<file path="src/rtl/ahb_sink_master.sv">
// Bridges a valid/ready sink request port onto AHB-Lite as single NONSEQ transfers.
// Two-stage AP/DP pipeline; an ERROR response parks the pending address phase for replay.
module ahb_sink_master #(
    parameter int ADDR_WIDTH = 32,
    parameter int DATA_WIDTH = 32
) (
    input  logic                  i_clk_sink,
    input  logic                  i_rst_sink,
    input  logic                  i_valid,
    input  logic                  i_rd0_wr1,
    input  logic [ADDR_WIDTH-1:0] i_addr,
    input  logic [DATA_WIDTH-1:0] i_wr_data,
    output logic                  o_ready,
    output logic [DATA_WIDTH-1:0] o_rd_data,
    output logic                  o_rd_valid,
    output logic                  o_err,
    output logic                  o_idle,
    output logic [ADDR_WIDTH-1:0] o_haddr,
    output logic                  o_hwrite,
    output logic [1:0]            o_htrans,
    output logic [2:0]            o_hsize,
    output logic [2:0]            o_hburst,
    output logic [DATA_WIDTH-1:0] o_hwdata,
    input  logic [DATA_WIDTH-1:0] i_hrdata,
    input  logic                  i_hready,
    input  logic                  i_hresp
);
    localparam logic [1:0] HTRANS_IDLE   = 2'b00;
    localparam logic [1:0] HTRANS_NONSEQ = 2'b10;

    typedef enum logic {ST_RUN, ST_ERR} state_t;

    state_t state, state_nxt;

    logic                  ap_valid;
    logic [DATA_WIDTH-1:0] ap_wdata;
    logic                  dp_valid;
    logic                  dp_write;
    logic                  rp_valid;
    logic                  rp_write;
    logic [ADDR_WIDTH-1:0] rp_addr;
    logic [DATA_WIDTH-1:0] rp_wdata;
    logic                  accept;
    logic                  ap_done;
    logic                  dp_done;
    logic                  err_enter;
    logic                  err_exit;

    assign o_htrans = ap_valid ? HTRANS_NONSEQ : HTRANS_IDLE;
    assign o_hsize  = 3'($clog2(DATA_WIDTH / 8));
    assign o_hburst = 3'b000;
    assign o_idle   = !ap_valid && !dp_valid && (state == ST_RUN) && !rp_valid;
    assign accept   = i_valid && o_ready;

    always_ff @(posedge i_clk_sink) begin
        if (i_rst_sink) begin
            state <= ST_RUN;
        end else begin
            state <= state_nxt;
        end
    end

    // ERROR is two cycles: HREADY low with HRESP flags entry, HREADY high with HRESP retires the DP
    always_comb begin
        state_nxt = state;
        o_ready   = 1'b0;
        ap_done   = 1'b0;
        dp_done   = 1'b0;
        err_enter = 1'b0;
        err_exit  = 1'b0;
        case (state)
            ST_RUN: begin
                o_ready = !ap_valid || i_hready;
                ap_done = ap_valid && i_hready;
                dp_done = dp_valid && i_hready;
                if (dp_valid && i_hresp && !i_hready) begin
                    err_enter = 1'b1;
                    state_nxt = ST_ERR;
                end
            end
            default: begin
                if (i_hready && i_hresp) begin
                    dp_done   = 1'b1;
                    err_exit  = 1'b1;
                    state_nxt = ST_RUN;
                end
            end
        endcase
    end

    always_ff @(posedge i_clk_sink) begin
        if (i_rst_sink) begin
            ap_valid   <= 1'b0;
            ap_wdata   <= '0;
            dp_valid   <= 1'b0;
            dp_write   <= 1'b0;
            rp_valid   <= 1'b0;
            rp_write   <= 1'b0;
            rp_addr    <= '0;
            rp_wdata   <= '0;
            o_haddr    <= '0;
            o_hwrite   <= 1'b0;
            o_hwdata   <= '0;
            o_rd_data  <= '0;
            o_rd_valid <= 1'b0;
            o_err      <= 1'b0;
        end else begin
            o_rd_valid <= 1'b0;
            o_err      <= 1'b0;

            if (dp_done) begin
                dp_valid   <= 1'b0;
                o_err      <= i_hresp;
                o_rd_valid <= !dp_write;
                if (!dp_write) begin
                    o_rd_data <= i_hresp ? '0 : i_hrdata;
                end
            end

            if (ap_done) begin
                dp_valid <= 1'b1;
                dp_write <= o_hwrite;
                o_hwdata <= ap_wdata;
            end

            // A request caught behind the failing DP (already in AP or accepted this edge) is parked
            if (err_enter) begin
                ap_valid <= 1'b0;
                rp_valid <= ap_valid || accept;
                if (ap_valid) begin
                    rp_addr  <= o_haddr;
                    rp_write <= o_hwrite;
                    rp_wdata <= ap_wdata;
                end else begin
                    rp_addr  <= i_addr;
                    rp_write <= i_rd0_wr1;
                    rp_wdata <= i_wr_data;
                end
            end else if (err_exit) begin
                ap_valid <= rp_valid;
                rp_valid <= 1'b0;
                if (rp_valid) begin
                    o_haddr  <= rp_addr;
                    o_hwrite <= rp_write;
                    ap_wdata <= rp_wdata;
                end
            end else if (accept) begin
                ap_valid <= 1'b1;
                o_haddr  <= i_addr;
                o_hwrite <= i_rd0_wr1;
                ap_wdata <= i_wr_data;
            end else if (ap_done) begin
                ap_valid <= 1'b0;
            end
        end
    end
endmodule

</file>
<file path="config.mk">
export PLATFORM = asap7
export DESIGN_NAME = ahb_sink_master
export DESIGN_NICKNAME = d
export VERILOG_FILES = /design/src/rtl/ahb_sink_master.sv
export SDC_FILE = /design/constraint.sdc
export NUM_CORES = 1
export LEC_CHECK = 0
export BUFFER_PORTS_ARGS = -buffer_cell BUFx4_ASAP7_75t_R
export CAP_MARGIN = 0
export CORE_UTILIZATION = 55
export CORNER = TC
export DETAILED_ROUTE_END_ITERATION = 6
export HOLD_SLACK_MARGIN = 5.0
export MAX_ROUTING_LAYER = M5
export PLACE_DENSITY = 0.9
export SYNTH_ARGS = -nofsm -noshare
export SYNTH_HDL_FRONTEND = slang
export SYNTH_SLANG_ARGS = --single-unit
export TNS_END_PERCENT = 5
</file>
<file path="constraint.sdc">
# times in ps, capacitances in fF
create_clock -name i_clk_sink -period 292 [get_ports i_clk_sink]
set_clock_uncertainty 10 [all_clocks]
set_input_delay 43.8 -clock i_clk_sink [delete_from_list [all_inputs] [get_ports i_clk_sink]]
set_output_delay 43.8 -clock i_clk_sink [all_outputs]
set_load 1 [all_outputs]
</file>
### Word level (Yosys, flattened, before mapping)

Index checks and enable logic that the tools add are counted.

* equal/unequal tests: 1
* multiplexer cells: 30
* bitwise operators: 4
* reduce and logical (&&, ||, !) cells: 24

Operators with widths (number)
* $mux W32: 9
* $mux W1: 20
* $logic_and A1 B1 Y1: 9
* $reduce_bool A2 Y1: 3
* $logic_not A1 Y1: 5
* $not A1 Y1: 4
* $reduce_or A2 Y1: 2
* $reduce_and A3 Y1: 1
* $reduce_bool A3 Y1: 1
* $logic_or A1 B1 Y1: 2
* $mux W2: 1
* $ne A2 B2 Y1 const B: 1
* $reduce_and A2 Y1: 1

* register bits after elaboration: 201
* logic and storage cells: 74

### Logic depth before layout (Yosys ltp)

* depth after elaboration: 6
* gate-level depth with buffers: 7
* gate-level depth less buffers: 4

### Worst setup path before layout

No wires, ideal clock.

* path type: register to register
* from: register dp_valid
* to: register ap_wdata[0]
* setup time: 20.1 ps
* data arrival time: 234.2 ps
* data required time: 261.9 ps
* setup slack: 27.7 ps
* stages on the path, launching flop included: 7
* cell sequence: DFFHQNx1 INVx1 AND4x2 OR2x2 BUFx4f BUFx4f OA211x2

* word-level cells in the longest chain between the ends: 6

Ends and longest elaborated chain
* start: declaration: RTL line 37 `logic dp_valid;`
* start signal: assignment: RTL line 95 `dp_valid <= 1'b0;`
* start signal: assignment: RTL line 112 `dp_valid <= 1'b0;`
* start signal: assignment: RTL line 121 `dp_valid <= 1'b1;`
* $logic_and A1 B1 Y1 (2 in series): RTL line 76 `if (dp_valid && i_hresp && !i_hready) begin`
* $mux W1: RTL line 76
* $mux W1: RTL line 71 `case (state)`
* $not A1 Y1 (no source line)
* $reduce_and A3 Y1 (no source line)
* end signal: assignment: RTL line 145 `ap_wdata <= rp_wdata;`
* end signal: assignment: RTL line 151 `ap_wdata <= i_wr_data;`
* end: declaration: RTL line 36 `logic [DATA_WIDTH-1:0] ap_wdata;`

No other way between the ends.
A chain may end at the register's enable or synchronous reset.

### Final worst setup path

* from: register state
* to: output port o_idle

* word-level cells in the longest chain between the ends: 3

Ends and longest elaborated chain
* start: declaration: RTL line 33 `state_t state, state_nxt;`
* start signal: assignment: RTL line 59 `state <= state_nxt;`
* $not A1 Y1
* $logic_and A1 B1 Y1 (2 in series): RTL line 52 `assign o_idle = !ap_valid && !dp_valid && (state == ST_RUN) && !rp_valid;`
* end: declaration: RTL line 17 `output logic o_idle,`

No other way between the ends.

==> out/qor.yml <==
status:
  status: "complete, but fails checks"
  violations: "negative setup slack"
job:
  cap_violations: 0
timing:
  max_freq_ghz: 3.09
  hold_viol: 0
  rsz0062_at_grt: "true"
  slew_headroom_pct: 48.2
  final.period_utilization_pct: 111
  final_max_slew_viol_count: 0
  setup_violations: 76
  tns_ps: -1196
  worstMarginPinSlew_ps: 166
  fin_crit_ps: 323
  layout_setup_ws_ps: -31.2
die:
  ios: 211
  core_um2: 255
  die_w_um: 18.0
  chipHeight_um: 18.0
  start_util_pct: 55.6
  die-area_um2: 325
  rows: 59
layout:
  fin_nets: 1553
  post-route-util_pct: 73.1
  seq_area_um2: 58.7
  antenna_cells: 0
  fill_cells: 1056
  multiInputGateArea_um2: 65.8
  drive_above_1_share_pct: 50.9
  final_area_um2: 186
  area_growth_pct: 31.5
  layout_commonest_cell: "BUFx2"
  mostFrequentLayoutCells: "BUFx2, BUFx4, DFFHQNx1"
setup_path:
  worst-path-max-fanout: 3
  crit_required_ps: 238
  ff2ff_setup_slack_ps: -31
  cp.arrival_ps: 269
  crit_type: "reg -> out"
  crit_path_start_kind: "flip-flop"
  endpoint_kind: "output port"
grt:
  grt_pass1_vias: 11054
  overflow: 0
  grt_usage_pct: 17.1
  grt_max_degree: 131
  grt_pass1_wl_um: 5610
drt:
  drt-total-wl_um: 3740
  drc_errors: 0
  vias: 11963
  ant_nets: 0
  via_per_inst: 7.55
  first_pass_iters: 4
  first_iter_violations: 319
  routedWlPerCell_um: 2.36
clock_tree:
  clock_sinks: 201
  cts.path.max_buffers: 3
  clk_pin_slew_worst_paths_ps: 17
  numCtsBuffers: 24
  clk_latency_ps: 96
  cts_tree: "done"
  ctsRootBufferMaster: "BUFx4"
  cts_max_level: 1
synthesis:
  synth_cells: 1075
  ys_ff_latch: 201
  ys.warnings.count: 1
  syn_area_per_cell_um2: 0.132
  syn_area_um2: 141
  ys_types: 25
  ys_seq_area_share_pct: 41.4
pwr:
  leakage_nw: 181
  ir_drop_mv: 5.06
  cellPowerDensity_nw_per_um2: 10600
place:
  placed_cell_area_um2: 161
  finalWeightedCongestion: 0.594
  dp_hpwl_um: 1960
  io_buffers: 203
min_path:
  hold_class: "in -> reg"
-- what timing repair did --
action,4_1_cts,5_1_grt
hold endpoints to repair,102,23
cloned,4,3
setup endpoints to repair,2,160
pin swaps,1,5
gates resized for setup,14,15
setup buffers,7,5
hold buffers,186,23
-- stage by stage --
step,setup slack [ps],hold WS (ps),cells,power [W]
final,-31.2,7.24,1585,0.00197
after global routing,-39.9,4.76,1585,0.00201
after CTS,-18.2,5.07,1554,0.00195
after detailed placement,16.5,47.7,1315,0.00123
after global placement,18.5,47.8,1315,0.00123
after floorplan,27.7,40.8,1080,0.00114
-- critical path: stages (launching register included) --
cell and delay [ps]:
DFFHQNx2 64, BUFx6f 22, BUFx6f 16, BUFx12f 15
AND4x1 35, BUFx4f 21
-- where the power goes --
group	switching (W)	internal [W]
Sequential	0.0000377	0.000872
Clock	0.000296	0.000395
Combinational	0.000159	0.000211
-- per-layer routing --
layer | part of all wire (%) | wire length [um] | track usage, % | vias up
M1 | - | - | - | 4472
M2 | 32 | 1200 | 28.6 | 6273
M3 | 50 | 1880 | 28.0 | 998
M4 | 12 | 440 | 2.64 | 220
M5 | 5.8 | 218 | 4.28 | 0
M6 | 0 | 0 | - | 0
M7 | 0 | 0 | - | -
-- flip-flops by register name, indices dropped and copies added, names as in the netlist --
register and count:
rp_valid 1, rp_write 1, rp_addr 32, ap_wdata 32
o_rd_data 32, o_err 1, o_rd_valid 1, state 1
dp_valid 1, o_hwrite 1, dp_write 1, ap_valid 1
rp_wdata 32, o_haddr 32, o_hwdata 32
-- cells in the mapped netlist --
| cell | count | share of area, % |
|---|---|---|
| OA211x2 | 166 | 14 |
| AO21x1 | 68 | 4.2 |
| AND4x2 | 1 | 0.082 |
| NAND2x1 | 102 | 6.3 |
| DFFHQNx1 | 201 | 41 |
| AO32x1 | 32 | 2.6 |
| BUFx4f | 17 | 1.4 |
| AND3x1 | 3 | 0.19 |
| AND4x1 | 2 | 0.14 |
| TIELOx1 | 1 | 0.031 |
| BUFx3 | 11 | 0.68 |
| AOI211x1 | 66 | 8.2 |
| BUFx2 | 87 | 4.5 |
| OAI21x1 | 66 | 5.4 |
| AND2x2 | 2 | 0.12 |
| NOR2x1 | 3 | 0.19 |
| INVx2 | 1 | 0.041 |
| OA21x2 | 68 | 4.9 |
| TIEHIx1 | 1 | 0.031 |
| OR3x1 | 2 | 0.12 |
| OR4x1 | 1 | 0.072 |
| AOI21x1 | 2 | 0.16 |
| OR2x2 | 1 | 0.062 |
| BUFx6f | 2 | 0.21 |
| INVx1 | 169 | 5.2 |
-- logic make-up (layout without fill, tap and decap cells) --
| logic type | after synthesis | after routing | synth area share (%) |
|---|---|---|---|
| flip-flops | 201 | 201 | 41.4 |
| buffers and inverters | 287 | 674 | 12.0 |
| AND/OR/NAND/NOR | 117 | 117 | 7.28 |
| other | 2 | 7 | 0.0618 |
| AO/OA/AOI/OAI | 468 | 468 | 39.2 |
-- worst paths after layout --
path | start | to | depth (start not counted)
max reg2reg | ap_valid | ap_wdata[10] | 6
min | i_wr_data[1] | rp_wdata[1] | 5
min reg2reg | rp_addr[15] | rp_addr[15] | 1
max | state | o_idle | 5
-- area by class of cell --
type                       instances  area share [%]
multi-input combinational        585            35.3
sequential                       201            31.5
timing repair buffer             462            23.7
inverter                         170            4.03
clock buffer                      42            3.35
tap                              118            1.85
tie                                7           0.165
Note: power is estimated with default switching activity, not from simulation.
